--- config.mk ---
export PLATFORM = ihp-sg13g2
export DESIGN_NAME = debounced_onehot_encoder
export DESIGN_NICKNAME = d
export VERILOG_FILES = /design/src/rtl/enc_pkg.sv /design/src/rtl/switch_synchronizer.sv /design/src/rtl/debounced_onehot_encoder.sv
export SDC_FILE = /design/constraint.sdc
export NUM_CORES = 1
export LEC_CHECK = 0
export BUFFER_PORTS_ARGS = -buffer_cell sg13g2_buf_2
export CORE_MARGIN = 20
export CORE_UTILIZATION = 54
export CTS_BUF_LIST = sg13g2_buf_8
export DETAILED_ROUTE_END_ITERATION = 10
export PLACE_DENSITY = 0.79
export RECOVER_POWER = 100
export SLEW_MARGIN = 15
export SYNTH_ARGS = -nofsm -noshare
export SYNTH_HDL_FRONTEND = slang
export SYNTH_SLANG_ARGS = --single-unit
--- constraint.sdc ---
create_clock -name clk -period 1.25 [get_ports clk]
set_input_delay 0.125 -clock clk [delete_from_list [all_inputs] [get_ports clk]]
set_output_delay 0.125 -clock clk [all_outputs]
set_load 0.02 [all_outputs]
--- src/rtl/enc_pkg.sv ---
// Shared types and helpers for the debounced switch encoder.
// The helpers work on a fixed-width vector. Callers zero-extend narrower switch vectors to that width.
package enc_pkg;

    typedef enum logic [2:0] {
        IDLE    = 3'd0,
        SETTLE  = 3'd1,
        PRESSED = 3'd2,
        REL_DEB = 3'd3,
        ERROR   = 3'd4
    } enc_state_e;

    localparam int MODE_STRICT   = 0;
    localparam int MODE_PRIORITY = 1;

    // Upper bound on N_SW supported by the helpers below.
    localparam int MAX_SW  = 64;
    localparam int INDEX_W = 7;

    function automatic logic [INDEX_W-1:0] lowest_index(input logic [MAX_SW-1:0] vec);
        logic [INDEX_W-1:0] idx;
        logic               found;
        idx   = 7'd0;
        found = 1'b0;
        for (int i = 0; i < MAX_SW; i++) begin
            if (vec[i] && !found) begin
                idx   = INDEX_W'(i);
                found = 1'b1;
            end
        end
        return idx;
    endfunction

    function automatic logic is_onehot(input logic [MAX_SW-1:0] vec);
        return (vec != {MAX_SW{1'b0}}) && ((vec & (vec - 64'd1)) == {MAX_SW{1'b0}});
    endfunction

endpackage

--- src/rtl/switch_synchronizer.sv ---
// Per-bit flop chain that brings raw asynchronous switch levels into the clk domain.
module switch_synchronizer #(
    parameter int WIDTH  = 1,
    parameter int STAGES = 2
) (
    input  logic             clk,
    input  logic             rst_n,
    input  logic [WIDTH-1:0] raw,
    output logic [WIDTH-1:0] synced
);

    logic [WIDTH-1:0] stage_r [STAGES];

    // Shift the raw levels through the synchroniser chain.
    always_ff @(posedge clk or negedge rst_n) begin
        if (!rst_n) begin
            for (int i = 0; i < STAGES; i++) begin
                stage_r[i] <= '0;
            end
        end else begin
            stage_r[0] <= raw;
            for (int i = 1; i < STAGES; i++) begin
                stage_r[i] <= stage_r[i-1];
            end
        end
    end

    assign synced = stage_r[STAGES-1];

endmodule

--- src/rtl/debounced_onehot_encoder.sv ---
// Synchronises and debounces switch inputs, then encodes the accepted pattern.
// Outputs are registered codes plus press/release event pulses.
module debounced_onehot_encoder
    import enc_pkg::*;
#(
    parameter int N_SW        = 10,
    parameter int CODE_W      = 4,
    parameter int SYNC_STAGES = 2,
    parameter int DEB_CYCLES  = 4,
    parameter int MODE        = 0
) (
    input  logic              clk,
    input  logic              rst_n,
    input  logic [N_SW-1:0]   switch,
    output logic [CODE_W-1:0] code,
    output logic              valid,
    output logic              idle,
    output logic              multi_err,
    output logic              press_pulse,
    output logic              release_pulse
);

    localparam int              CNT_W      = $clog2(DEB_CYCLES) + 1;
    localparam logic [CNT_W-1:0] CNT_ONE    = CNT_W'(1);
    localparam logic [CNT_W-1:0] CNT_ACCEPT = CNT_W'(DEB_CYCLES - 1);
    localparam logic [CNT_W-1:0] CNT_MAX    = {CNT_W{1'b1}};

    logic [N_SW-1:0]    sync_s;
    logic [N_SW-1:0]    cand_r;
    logic [N_SW-1:0]    acc_r;
    logic [CNT_W-1:0]   cnt_r;
    enc_state_e         state_r;

    logic [MAX_SW-1:0]  cand_ext_s;
    logic [INDEX_W-1:0] low_idx_s;
    logic [CODE_W-1:0]  cand_code_s;
    logic               cand_zero_s;
    logic               cand_legal_s;

    switch_synchronizer #(
        .WIDTH  (N_SW),
        .STAGES (SYNC_STAGES)
    ) u_sync (
        .clk    (clk),
        .rst_n  (rst_n),
        .raw    (switch),
        .synced (sync_s)
    );

    // Classify the candidate pattern. The candidate equals the synchronised vector whenever it is accepted.
    always_comb begin
        cand_ext_s  = MAX_SW'(cand_r);
        low_idx_s   = lowest_index(cand_ext_s);
        cand_code_s = CODE_W'(low_idx_s);
        cand_zero_s = (cand_r == {N_SW{1'b0}});
        if (MODE == MODE_PRIORITY) begin
            cand_legal_s = !cand_zero_s;
        end else begin
            cand_legal_s = is_onehot(cand_ext_s);
        end
    end

    // Debounce FSM with registered outputs. Pulses default low and fire only on an accept edge.
    always_ff @(posedge clk or negedge rst_n) begin
        if (!rst_n) begin
            state_r       <= IDLE;
            cand_r        <= '0;
            acc_r         <= '0;
            cnt_r         <= '0;
            code          <= '0;
            valid         <= 1'b0;
            idle          <= 1'b1;
            multi_err     <= 1'b0;
            press_pulse   <= 1'b0;
            release_pulse <= 1'b0;
        end else begin
            press_pulse   <= 1'b0;
            release_pulse <= 1'b0;
            case (state_r)
                IDLE, PRESSED, ERROR: begin
                    if (sync_s != acc_r) begin
                        cand_r  <= sync_s;
                        cnt_r   <= CNT_ONE;
                        state_r <= (state_r == PRESSED) ? REL_DEB : SETTLE;
                    end
                end
                SETTLE, REL_DEB: begin
                    if (sync_s == acc_r) begin
                        // Glitch back to the stable pattern: resume the prior state silently.
                        cnt_r <= '0;
                        if (state_r == REL_DEB) begin
                            state_r <= PRESSED;
                        end else if (acc_r == {N_SW{1'b0}}) begin
                            state_r <= IDLE;
                        end else begin
                            state_r <= ERROR;
                        end
                    end else if (sync_s != cand_r) begin
                        cand_r <= sync_s;
                        cnt_r  <= CNT_ONE;
                    end else if (cnt_r == CNT_ACCEPT) begin
                        acc_r         <= cand_r;
                        cnt_r         <= '0;
                        release_pulse <= (state_r == REL_DEB);
                        if (cand_zero_s) begin
                            state_r   <= IDLE;
                            code      <= '0;
                            valid     <= 1'b0;
                            idle      <= 1'b1;
                            multi_err <= 1'b0;
                        end else if (cand_legal_s) begin
                            state_r     <= PRESSED;
                            code        <= cand_code_s;
                            valid       <= 1'b1;
                            idle        <= 1'b0;
                            multi_err   <= 1'b0;
                            press_pulse <= 1'b1;
                        end else begin
                            state_r   <= ERROR;
                            code      <= '0;
                            valid     <= 1'b0;
                            idle      <= 1'b0;
                            multi_err <= 1'b1;
                        end
                    end else if (cnt_r != CNT_MAX) begin
                        cnt_r <= cnt_r + CNT_ONE;
                    end
                end
                default: begin
                    state_r   <= IDLE;
                    acc_r     <= '0;
                    cnt_r     <= '0;
                    code      <= '0;
                    valid     <= 1'b0;
                    idle      <= 1'b1;
                    multi_err <= 1'b0;
                end
            endcase
        end
    end

endmodule
[Word level (Yosys, flattened, before mapping)]
Index checks and enable logic that the tools add are counted.
Word-level totals
  flip-flop bits (word level): 55
  input bits: 12
  output and inout port bits: 9
  word-level logic and storage cells: 137
Cells by class
  add/subtract/negate cells: 2
  equality and inequality tests: 17
  muxes and demuxes: 73
  bitwise operators: 2
  reductions and logical operators: 31
Operators with widths (number)
  10-bit by 64-bit bitwise AND with 64-bit output: 1
  64-bit zero test: 1
  10-bit 2-to-1 mux: 6
  4-bit 2-to-1 mux: 12
  10-bit one-hot mux with 2 select lines: 2
  3-bit 2-to-1 mux: 13
  1-bit 2-to-1 mux: 32
  10-bit zero test: 2
  10-bit inequality test: 2
  3-bit one-hot mux with 2 select lines: 2
  10-bit by 1-bit subtractor with 11-bit output, second input constant: 1
  10-bit equality test: 1
  1-bit logical AND: 10
  2-bit inequality test, second input constant: 5
  10-bit nonzero test: 1
  3-bit by 2-bit equality test with 1-bit output, second input constant: 3
  1-bit zero test: 9
  3-bit inequality test, second input constant: 3
  4-bit one-hot mux with 2 select lines: 1
  4-bit AND reduction: 2
  1-bit one-hot mux with 2 select lines: 3
  5-bit inequality test, second input constant: 1
  2-bit 2-to-1 mux: 2
  3-bit by 1-bit adder with 3-bit output, second input constant: 1
  9 further kinds: 9

[Longest topological paths before layout]
Gate-level depths: netlist (run 1).
  word-level depth: 34
  gate-level depth with buffers: 8

[By module]
From an unflattened synthesis (run 1), not the netlist that was laid out.
Second synthesis, totals
  cell total of the unflattened synthesis: 237
  area, all modules: 4577.6 um^2
Modules (own cells, without submodules)
  debounced_onehot_encoder: instances 1, cells an instance 207, area each 3525.2 um^2
  switch_synchronizer: instances 1, cells an instance 30, area each 1052.4 um^2

[Worst setup path before layout (run 1)]
No wires, ideal clock.
  path type: reg-to-reg
  from: register cand_r[8]
  to: register code[3]
  arrival time: 1.202 ns
  slack: -0.074 ns
  cell stages (with the launch flop): 9
  cell sequence: dfrbpq_1 -> buf_8 -> xor2_1 -> nor4_2 -> nand4_1 -> o21ai_1 -> buf_4 -> buf_16 -> mux2_1
On the way
  cells in the longest elaborated chain, start to end: 11
  elaborated cells on any way between the ends: 21
  those cells by class: add/sub: 1; eq/ne: 2; mux: 9; bitwise: 1; reduce/logical: 8
Ends and longest elaborated chain
  start: declaration: line debounced_onehot_encoder.sv:29  | logic [N_SW-1:0] cand_r;
  start signal: assignment: line debounced_onehot_encoder.sv:82  | cand_r <= sync_s;
  start signal: assignment: line debounced_onehot_encoder.sv:99  | cand_r <= sync_s;
  branches (longest 11 deep; another with 10-bit by 1-bit subtractor with 11-bit output)
  end signal: assignment: line debounced_onehot_encoder.sv:113  | code <= cand_code_s;
  end: declaration: line debounced_onehot_encoder.sv:15  | output logic [CODE_W-1:0] code,
Parallel ways; which one is timed is not known. The select of a mux whose other input is x is not followed.
A chain may end at the register's enable or synchronous reset.

[Worst setup path in the final report (run 1)]
  from: register u_sync.stage_r (netlist bit u_sync.synced[6])
  to: register acc_r[0]
On the way
  cells in the longest elaborated chain, start to end: 3
  elaborated cells on any way between the ends: 5
  those cells by class: eq/ne: 4; reduce/logical: 1
Ends and longest elaborated chain
  start: declaration: line switch_synchronizer.sv:12  | logic [WIDTH-1:0] stage_r [STAGES];
  start signal: indexed assignment: line switch_synchronizer.sv:23  | stage_r[i] <= stage_r[i-1];
  10-bit inequality test / 10-bit equality test (equally long branches): line debounced_onehot_encoder.sv:98, debounced_onehot_encoder.sv:88
  2-bit inequality test (no source line)
  4-bit AND reduction (no source line) (*)
  end signal: assignment: line debounced_onehot_encoder.sv:102  | acc_r <= cand_r;
  end: declaration: line debounced_onehot_encoder.sv:30  | logic [N_SW-1:0] acc_r;
Every way passes the cells marked *; elsewhere a longest branch is shown, timed or not.

==> results of run 1 <==
through the flow:
step                hold WS, ns  std cells  setup WS (ns)  area (um^2)
finish                   0.0387        312        -0.0980         5620
floorplan                 0.157        224        -0.0696         4750
global placement          0.184        295        -0.0402         5270
global route             0.0178        312         -0.153         5620
CTS                      0.0292        307        -0.0176         5580
detailed placement        0.184        295        -0.0786         5270
area by class of cell:
cell class                 instances  area, um^2  area share, %
clock inverter                     1        5.44         0.0969
inverter                          10        54.4          0.969
sequential                        55        2710           48.3
multi-input combinational        147        1900           33.8
clock buffer                       9         212           3.78
timing repair buffer              90         735           13.1
state kept, by name (all words and copies together), names as in the netlist:
name	cells
state_r	3
release_pulse	1
multi_err	1
press_pulse	1
code	4
cnt_r	3
idle	1
u_sync.stage_r	10
u_sync.synced	10
cand_r	10
valid	1
acc_r	10
worst max-delay path, stage by stage (launching register included):
cell      delay [ns]
dfrbpq_2        0.19
xor2_1          0.12
nor4_2          0.20
nand4_1         0.16
o21ai_1         0.20
buf_4           0.18
mux2_2          0.18
worst min path at each step:
stage,endpoint,startpoint,depth (start not counted),slack (ns)
6_report,u_sync.stage_r[13]$_DFF_PN0_,switch[3],1,0.04
5_1_grt,u_sync.stage_r[17]$_DFF_PN0_,switch[7],1,0.02
4_1_cts,u_sync.stage_r[10]$_DFF_PN0_,switch[0],1,0.03
3_5_place_dp,u_sync.synced[0]$_DFF_PN0_,u_sync.stage_r[10]$_DFF_PN0_,0,0.18
3_3_place_gp,u_sync.synced[8]$_DFF_PN0_,u_sync.stage_r[18]$_DFF_PN0_,0,0.18
2_1_floorplan,u_sync.stage_r[10]$_DFF_PN0_,switch[0],0,0.16
power groups by stage:
stage	combinational [mW]	clock, mW	sequential (mW)
3_5_place_dp	0.175	0	2.43
6_report	0.187	0.918	2.42
5_1_grt	0.203	0.989	2.42
3_3_place_gp	0.169	0	2.43
4_1_cts	0.182	0.937	2.42
2_1_floorplan	0.0964	0	2.43
cells by family (layout without fill, tap and decap cells):
| kind of cell | Yosys count | count (layout) |
|---|---|---|
| buf+inv | 22 | 110 |
| flops | 55 | 55 |
| xor+xnor | 22 | 22 |
| mux | 26 | 26 |
| simple gates | 74 | 74 |
| compound gates | 25 | 25 |
metal layers:
metal / vias to the layer above / wire length (um)
Metal5: - / 32
Metal4: 2 / 537
Metal3: 70 / 3350
Metal2: 912 / 4040
Metal1: 1015 / -
cell usage in the layout, fill, tap and decap left out:
master	count
a22oi_1	4
dfrbpq_1	44
nand4_1	8
nand2_1	3
a21o_1	4
a21oi_2	1
nor2b_1	2
buf_2	25
inv_1	11
buf_8	9
o21ai_1	7
dfrbpq_2	11
xnor2_1	2
nor4_1	3
mux2_1	23
nor3_1	5
nor2b_2	1
nor2_1	10
a221oi_1	3
mux2_2	3
nor3_2	1
xor2_1	20
nor4_2	8
nand2b_1	1
nand3_1	5
buf_1	60
buf_4	5
nor2_2	1
and4_1	7
and3_2	1
or2_1	8
a21oi_1	6
nand3b_1	2
and2_1	8
repair_timing:
item	CTS	global route
setup buffers	2	6
pin swaps	8	12
cloned	0	0
gates resized for setup	21	13
endpoints found under the hold margin	0	0
setup endpoints to repair	32	35
==> flow_summary.yaml, run 1 <==
floorplan:
  rows: 24
  start_util_pct: 55.9
  core-area_um2: 8490
  num_io_pins: 21
  fp.dieH_um: 134
  die_x_um: 134
  tap_cells: 0
  dieArea_um2: 17900
worst_setup_path:
  arrival_ns: 1.40
  critPathCapture: "acc_r[0]$_DFFE_PN0P_"
  rrSetupSlack_ns: -0.1
  cp-startpoint: "u_sync.synced[6]$_DFF_PN0_"
  end_kind: "flip-flop"
  crit_required_ns: 1.30
  worstSetupPathType: "flip-flop to flip-flop"
  crit_fanout: 7
  cp-start-kind: "flip-flop"
  r2r_end: "acc_r[0]$_DFFE_PN0P_"
  reg2regPathDepth: 6
  reg2reg_from: "u_sync.synced[6]$_DFF_PN0_"
grt:
  grt_overflow: 0
  grtUsagemetal3_pct: 9.51
  grt_first_pass_wirelength_um: 12300
  track_usage_pct: 6.19
  grtUsagemetal2_pct: 15.6
  grt_max_degree: 9
  grt.metal4_usage_pct: 0.508
  grt-busiest-layer: "Metal2"
  antenna_found_initial: 0
  grt_pass1_vias: 1992
yosys:
  ys_ff_latch: 55
  syn_area_um2: 4750
  synth_largest_area_cell: "dfrbpq_1"
  yosys.area_share.simple_pct: 16.0
  synth_compound_area_share_pct: 5.57
  netlist.area_leader.share_pct: 56.7
  ys_top_cells_by_area: "dfrbpq_1 (57%), mux2_1 (8.8%), xor2_1 (6.1%)"
  synth_ff_type: "dfrbpq_1"
  synth_comb_area_leader: "simple AND/OR/NAND/NOR gates"
  synthXorXnorAreaFrac_pct: 6.72
  yosysSeqAreaShare_pct: 56.7
  synthCells: 224
  syn_area_per_cell_um2: 21.2
  synth_cell_types: 30
  synthTopCellsByCount: "dfrbpq_1 (55), mux2_1 (23), xor2_1 (20), nor2_1 (11), inv_1 (10)"
  yosysMostFrequentCell: "dfrbpq_1"
  synthMuxAreaShare_pct: 10.0
  syn_nets: 236
  yosysWarningCount: 1
power_and_ir_drop:
  pwr-share-seq_pct: 68.7
  ir_drop_mv: 8.71
  power_frac_comb_pct: 5.3
  switching_share_pct: 14.6
  clkPwrFrac_pct: 26.0
  internal_power_mw: 3.01
  power.density_nw_per_um2: 628
  power_leakage_nw: 216
  p_switching_uw: 513
  finalPower_mw: 3.53
sta:
  fin_crit_ns: 1.35
  fmax_mhz: 742
  drv_fanout: 0
  max_slew.worst_pin.slew_ns: 0.221
  finalSetupViolCount: 29
  finalSetupTns_ns: -1.53
  worst_clock_skew_ns: 0.00277
  relSlewSlack_pct: 91.2
  worst_slack_ns: -0.0980
  finalCritPeriodShare_pct: 108
  finalHoldViolCount: 0
  rsz0062_at_grt: "true"
  slew_violations: 0
placed_design:
  numPortBuffers: 20
  dp_hpwl_um: 6020
  place_congestion: 0.475
clocking:
  postCtsHoldBufs: 0
  cts_tree: "built"
  cts_buffers: 9
  cts_num_sinks: 55
  clock-root-buffer: "buf_8"
  clk_latency_ns: 0.17
  cts_max_level: 3
  cts_buffer_depth: 2
  clkTransAtPathRegs_ns: 0.03
routing:
  first_pass_iters: 4
  routed_wl_um: 7960
  vias_per_cell: 6.41
  drt_iter0_drc: 109
  drc_errors: 0
  ant_nets: 0
  wl_per_cell_um: 25.5
  num_vias: 1999
finish:
  syn_to_final_growth_pct: 18.3
  drive_gt1_share_pct: 21.2
  num-nets-final: 325
  antenna_cells: 0
  final_util_pct: 66.2
  nFillCells: 399
min_path:
  worstHoldPathType: "primary input to flip-flop"
outcome:
  violations: "setup timing"
  status: "complete, but fails checks"
run:
  maxCapViolations: 0
Power figures use the tool's default switching activity.
==> run 2, diff against run 1 <==
Settings changed: CORE_UTILIZATION 54 to 53, CTS_BUF_LIST sg13g2_buf_8 to not set, PLACE_DENSITY 0.79 to 0.77.
==> run 2 against run 1 <==
Net effect:
- the flow still finishes with violations (setup timing)
- largest power group unchanged
- total power decreased by 8.5%
- wire length decreased by 4.7%
- non-clock buffer count up 11
==> flow_summary.yaml, run 2 (synthesized netlist as in run 1, its figures left out) <==
floorplan:
  tap_cells: 0
  start_util_pct: 55.7
  rows: 24
  fp.dieH_um: 135
  die_x_um: 135
  num_io_pins: 21
  core-area_um2: 8530
  dieArea_um2: 18100
sta:
  drv_fanout: 0
  rsz0062_at_grt: "true"
  finalSetupTns_ns: -0.862
  max_slew.worst_pin.slew_ns: 0.313
  fmax_mhz: 771
  finalHoldViolCount: 0
  finalCritPeriodShare_pct: 104
  worst_slack_ns: -0.0475
  relSlewSlack_pct: 87.5
  slew_violations: 0
  worst_clock_skew_ns: 0.00749
  finalSetupViolCount: 27
  fin_crit_ns: 1.30
routing:
  vias_per_cell: 6.02
  wl_per_cell_um: 23.5
  drc_errors: 0
  routed_wl_um: 7590
  drt_iter0_drc: 104
  num_vias: 1943
  route.metal3.wl_um: 3380
  ant_nets: 0
  wl_metal4_um: 231
  first_pass_iters: 4
  metal2_length_um: 3980
grt:
  grt_first_pass_wirelength_um: 11800
  grt_overflow: 0
  grt_pass1_vias: 1958
  track_usage_pct: 5.95
  antenna_found_initial: 0
  grt_max_degree: 9
power_and_ir_drop:
  power.density_nw_per_um2: 568
  p_switching_uw: 473
  ir_drop_mv: 5.01
  switching_share_pct: 14.7
  internal_power_mw: 2.75
  power_leakage_nw: 212
  power_frac_comb_pct: 6.3
  clkPwrFrac_pct: 19.1
  finalPower_mw: 3.23
  pwr-share-seq_pct: 74.6
finish:
  syn_to_final_growth_pct: 19.5
  final_common_cell: "buf_1"
  antenna_cells: 0
  drive_gt1_share_pct: 17.6
  multi_input_area_um2: 1880
  nFillCells: 410
  final_cell_mix: "buf_1 (65), dfrbpq_1 (46), mux2_1 (23), buf_2 (22), xor2_1 (20)"
  regArea_um2: 2710
  num-nets-final: 336
  final_util_pct: 66.5
worst_setup_path:
  critPathTopFamily: "buffers and inverters"
  crit_buf_inv: 2
  arrival_ns: 1.41
  cp-startpoint: "u_sync.synced[0]$_DFF_PN0_"
  crit_required_ns: 1.36
  r2r_end: "acc_r[6]$_DFFE_PN0P_"
  cp-start-kind: "flip-flop"
  crit_chain: "xor2_1, nor4_2, buf_2, and4_1, o21ai_1, buf_4, mux2_1"
  end_kind: "flip-flop"
  rrSetupSlack_ns: -0.05
  reg2reg_from: "u_sync.synced[0]$_DFF_PN0_"
  reg2regPathDepth: 7
  crit_fanout: 8
  cp_slowest_cell: "dfrbpq_2"
  worstSetupPathType: "flip-flop to flip-flop"
  cpPeakStageDelay_ns: 0.21
outcome:
  status: "complete, but fails checks"
  violations: "setup timing"
min_path:
  holdPathStages: 0
  min_to: "u_sync.synced[1]$_DFF_PN0_"
  worstHoldPathType: "flip-flop to flip-flop"
  hold_start: "u_sync.stage_r[11]$_DFF_PN0_"
clocking:
  clk_latency_ns: 0.23
  cts_buffer_depth: 2
  cts_tree: "built"
  cts_buffers: 9
  clkTransAtPathRegs_ns: 0.05
  clock-root-buffer: "buf_4"
  cts_max_level: 3
  cts_num_sinks: 55
placed_design:
  dp_hpwl_um: 5930
  place_congestion: 0.474
  numPortBuffers: 20
run:
  maxCapViolations: 0
==> run 2: cell types whose count changed in the layout (fill, tap and decap cells not counted), moves of 3 or more <==
| cell | before | now |
|---|---|---|
| buf_1 | 60 | 65 |
| buf_4 | 5 | 13 |
| dlygate4sd3_1 | 0 | 10 |
| buf_8 | 9 | 0 |
| buf_2 | 25 | 22 |
==> run 2: power by group through the flow <==
stage | Sequential (mW) | Combinational, mW | Clock (mW)
6_report | 2.41 | 0.203 | 0.615
2_1_floorplan | 2.43 | 0.0964 | 0
3_5_place_dp | 2.43 | 0.177 | 0
4_1_cts | 2.41 | 0.198 | 0.635
3_3_place_gp | 2.43 | 0.172 | 0
5_1_grt | 2.41 | 0.220 | 0.685
==> run 2: cell type report <==
class / count / share of cell area, %
repair buffers: 101 / 15.7
inverters: 10 / 0.959
clock inverters: 1 / 0.0959
flip-flops and latches: 55 / 47.7
multi-input cells: 147 / 33.2
clock buffers: 9 / 2.30
==> run 2: layer usage <==
| layer | part of all wire, % | track usage [%] |
|---|---|---|
| Metal2 | 52 | 15.1 |
| Metal3 | 45 | 9.28 |
| Metal4 | 3.0 | 0.185 |
| Metal5 | 0 | 0 |
==> run 2: worst max path at each step <==
stage	slack, ns	depth (start not counted)	endpoint
after floorplan	-0.07	8	code[3]$_DFFE_PN0P_
after global placement	-0.04	7	code[0]$_DFFE_PN0P_
after detailed placement	-0.05	6	acc_r[6]$_DFFE_PN0P_
after CTS	-0.04	7	cand_r[3]$_DFFE_PN0P_
after global routing	-0.12	6	acc_r[6]$_DFFE_PN0P_
final	-0.05	7	acc_r[6]$_DFFE_PN0P_
==> run 2: what timing repair did <==
action,CTS,global route
gates resized for setup,10,9
hold buffers,10,0
setup endpoints to repair,33,35
pin swaps,10,7
setup buffers,2,1
hold endpoints to repair,10,0
==> run 2: through the flow <==
step	instance area (um^2)	setup WS, ns	std cells	hold WS, ns
final	5680	-0.0475	323	0.197
after global routing	5680	-0.123	323	0.201
after CTS	5620	-0.0427	322	0.197
after detailed placement	5290	-0.0463	300	0.184
after global placement	5290	-0.0351	300	0.184
after floorplan	4750	-0.0696	224	0.157
==> run 2: worst register-to-register path, stage by stage, from the launching register on <==
cell and delay (ns):
dfrbpq_2 0.21, xor2_1 0.17, nor4_2 0.06, buf_2 0.09
and4_1 0.11, o21ai_1 0.19, buf_4 0.20, mux2_1 0.17
==> run 3, diff against run 2 <==
Settings changed: CORE_MARGIN 20 to not set.
==> run 3 against run 2 <==
Net effect:
- the flow still finishes with violations (setup timing)
- sequential share of layout area shrank 1.1 points
- cell count up 1.2%
- non-clock buffer count rose by 4
- design area grew 2.4%
- clock power increased by 2%
- register-to-register slack worse by 0.02 ns
- clock skew rose by 0.00090 ns
- utilization rose by 1.6 points
- die area shrank 7.3%
- largest cell class unchanged
==> flow_summary.yaml, run 3 (synthesized netlist as in run 1, its figures left out) <==
outcome:
  status: "complete, but fails checks"
  violations: "setup timing"
sta:
  fmax_mhz: 761
  finalSetupViolCount: 20
  worst_slack_ns: -0.0642
  worst_clock_skew_ns: 0.00839
  slew_violations: 0
  max_slew.worst_pin.slew_ns: 0.234
  finalCritPeriodShare_pct: 105
  fin_crit_ns: 1.31
  relSlewSlack_pct: 90.7
  drv_fanout: 0
  rsz0062_at_grt: "true"
  finalHoldViolCount: 0
floorplan:
  rows: 24
  die_x_um: 130
  tap_cells: 0
  dieArea_um2: 16800
  num_io_pins: 21
  core-area_um2: 8530
  start_util_pct: 55.7
  fp.dieH_um: 130
run:
  maxCapViolations: 0
finish:
  final_cell_mix: "buf_1 (62), dfrbpq_1 (44), mux2_1 (23), xor2_1 (20), buf_2 (20)"
  multi_input_area_um2: 1880
  nFillCells: 400
  design_area_um2: 5810
  final_util_pct: 68.1
  syn_to_final_growth_pct: 22.4
  final_common_cell: "buf_1"
  num-nets-final: 340
  antenna_cells: 0
  regArea_um2: 2710
  drive_gt1_share_pct: 20.2
grt:
  grt_overflow: 0
  antenna_found_initial: 0
  grt_first_pass_wirelength_um: 12600
  track_usage_pct: 6.70
  grt_max_degree: 9
  grt_pass1_vias: 2073
worst_setup_path:
  rrSetupSlack_ns: -0.06
  cp-start-kind: "flip-flop"
  reg2regPathDepth: 7
  worstSetupPathType: "flip-flop to flip-flop"
  r2r_end: "multi_err$_DFFE_PN0P_"
  arrival_ns: 1.44
  cp_slowest_cell: "dfrbpq_2"
  critPathTopFamily: "simple AND/OR/NAND/NOR gates"
  crit_required_ns: 1.37
  crit_chain: "xor2_1, nor4_2, buf_2, nand3_1, buf_1, nor4_2, a21o_1"
  crit_buf_inv: 2
  cpPeakStageDelay_ns: 0.20
  crit_path_frequent_cell: "nor4_2"
  reg2reg_from: "cand_r[3]$_DFFE_PN0P_"
  crit_fanout: 4
  end_kind: "flip-flop"
clocking:
  cts_buffers: 9
  cts_tree: "built"
  clock-root-buffer: "buf_4"
  clkTransAtPathRegs_ns: 0.05
  cts_buffer_depth: 2
  cts_num_sinks: 55
  cts_max_level: 3
  clk_latency_ns: 0.24
routing:
  metal2_length_um: 4030
  wl_per_cell_um: 24.5
  num_vias: 2042
  drt_iter0_drc: 105
  route.metal3.wl_um: 3460
  drc_errors: 0
  ant_nets: 0
  first_pass_iters: 4
  vias_per_cell: 6.24
  wl_metal4_um: 525
  routed_wl_um: 8020
power_and_ir_drop:
  power.density_nw_per_um2: 559
  power_leakage_nw: 209
  ir_drop_mv: 6.90
placed_design:
  dp_hpwl_um: 5780
  place_area_um2: 5260
  numPortBuffers: 20
  place_congestion: 0.491
min_path:
  holdPathStages: 0
  min_to: "u_sync.synced[8]$_DFF_PN0_"
  hold_start: "u_sync.stage_r[18]$_DFF_PN0_"
  worstHoldPathType: "flip-flop to flip-flop"
[run 3: timing repair]
action	CTS	global route
setup buffers	5	9
hold buffers	10	0
pin swaps	9	13
endpoints found under the setup margin	32	35
resized for setup	19	18
endpoints found under the hold margin	10	0
[run 3: through the flow]
step | hold WS [ns] | setup TNS, ns | total power, mW | setup slack [ns] | instances
after floorplan | 0.157 | -0.755 | 2.53 | -0.0696 | 224
final | 0.190 | -0.610 | 3.25 | -0.0642 | 327
after detailed placement | 0.184 | -2.15 | 2.61 | -0.119 | 294
after global routing | 0.198 | -2.82 | 3.35 | -0.130 | 327
after global placement | 0.184 | -1.04 | 2.60 | -0.0719 | 294
after CTS | 0.133 | -0.304 | 3.25 | -0.0275 | 319
[run 3: worst register-to-register path: stages, from the launching register on]
cell and delay [ns]:
dfrbpq_2 0.20, xor2_1 0.11, nor4_2 0.19, buf_2 0.14, nand3_1 0.13, buf_1 0.11, nor4_2 0.19, a21o_1 0.15
[run 3: layer usage]
metal / vias to the layer above / share of wire, % / track usage (%)
Metal5: - / 0.075 / 0
Metal2: 908 / 50 / 17.0
Metal3: 83 / 43 / 10.2
Metal4: 2 / 6.5 / 0.498
Metal1: 1049 / - / -
[run 3: cell type report]
class                   count  area share [%]
clock buffers               9            2.25
clock inverters             1          0.0936
inverters                  10           0.936
multi-input cells         147            32.3
flip-flops and latches     55            46.7
repair buffers            105            17.7
[run 3: how the worst max path moves through the flow]
stage | to | slack [ns] | cells after the start | from
after floorplan | code[3]$_DFFE_PN0P_ | -0.07 | 8 | cand_r[4]$_DFFE_PN0P_
after global placement | acc_r[5]$_DFFE_PN0P_ | -0.07 | 6 | acc_r[6]$_DFFE_PN0P_
after detailed placement | acc_r[4]$_DFFE_PN0P_ | -0.12 | 7 | u_sync.synced[1]$_DFF_PN0_
after CTS | acc_r[0]$_DFFE_PN0P_ | -0.03 | 7 | u_sync.synced[3]$_DFF_PN0_
after global routing | code[0]$_DFFE_PN0P_ | -0.13 | 7 | cand_r[7]$_DFFE_PN0P_
final | multi_err$_DFFE_PN0P_ | -0.06 | 7 | cand_r[3]$_DFFE_PN0P_
[run 3: power by group]
group	total (mW)	switching, mW	internal (mW)
Sequential	2.41	0.0190	2.39
Combinational	0.219	0.111	0.108
Clock	0.626	0.358	0.268
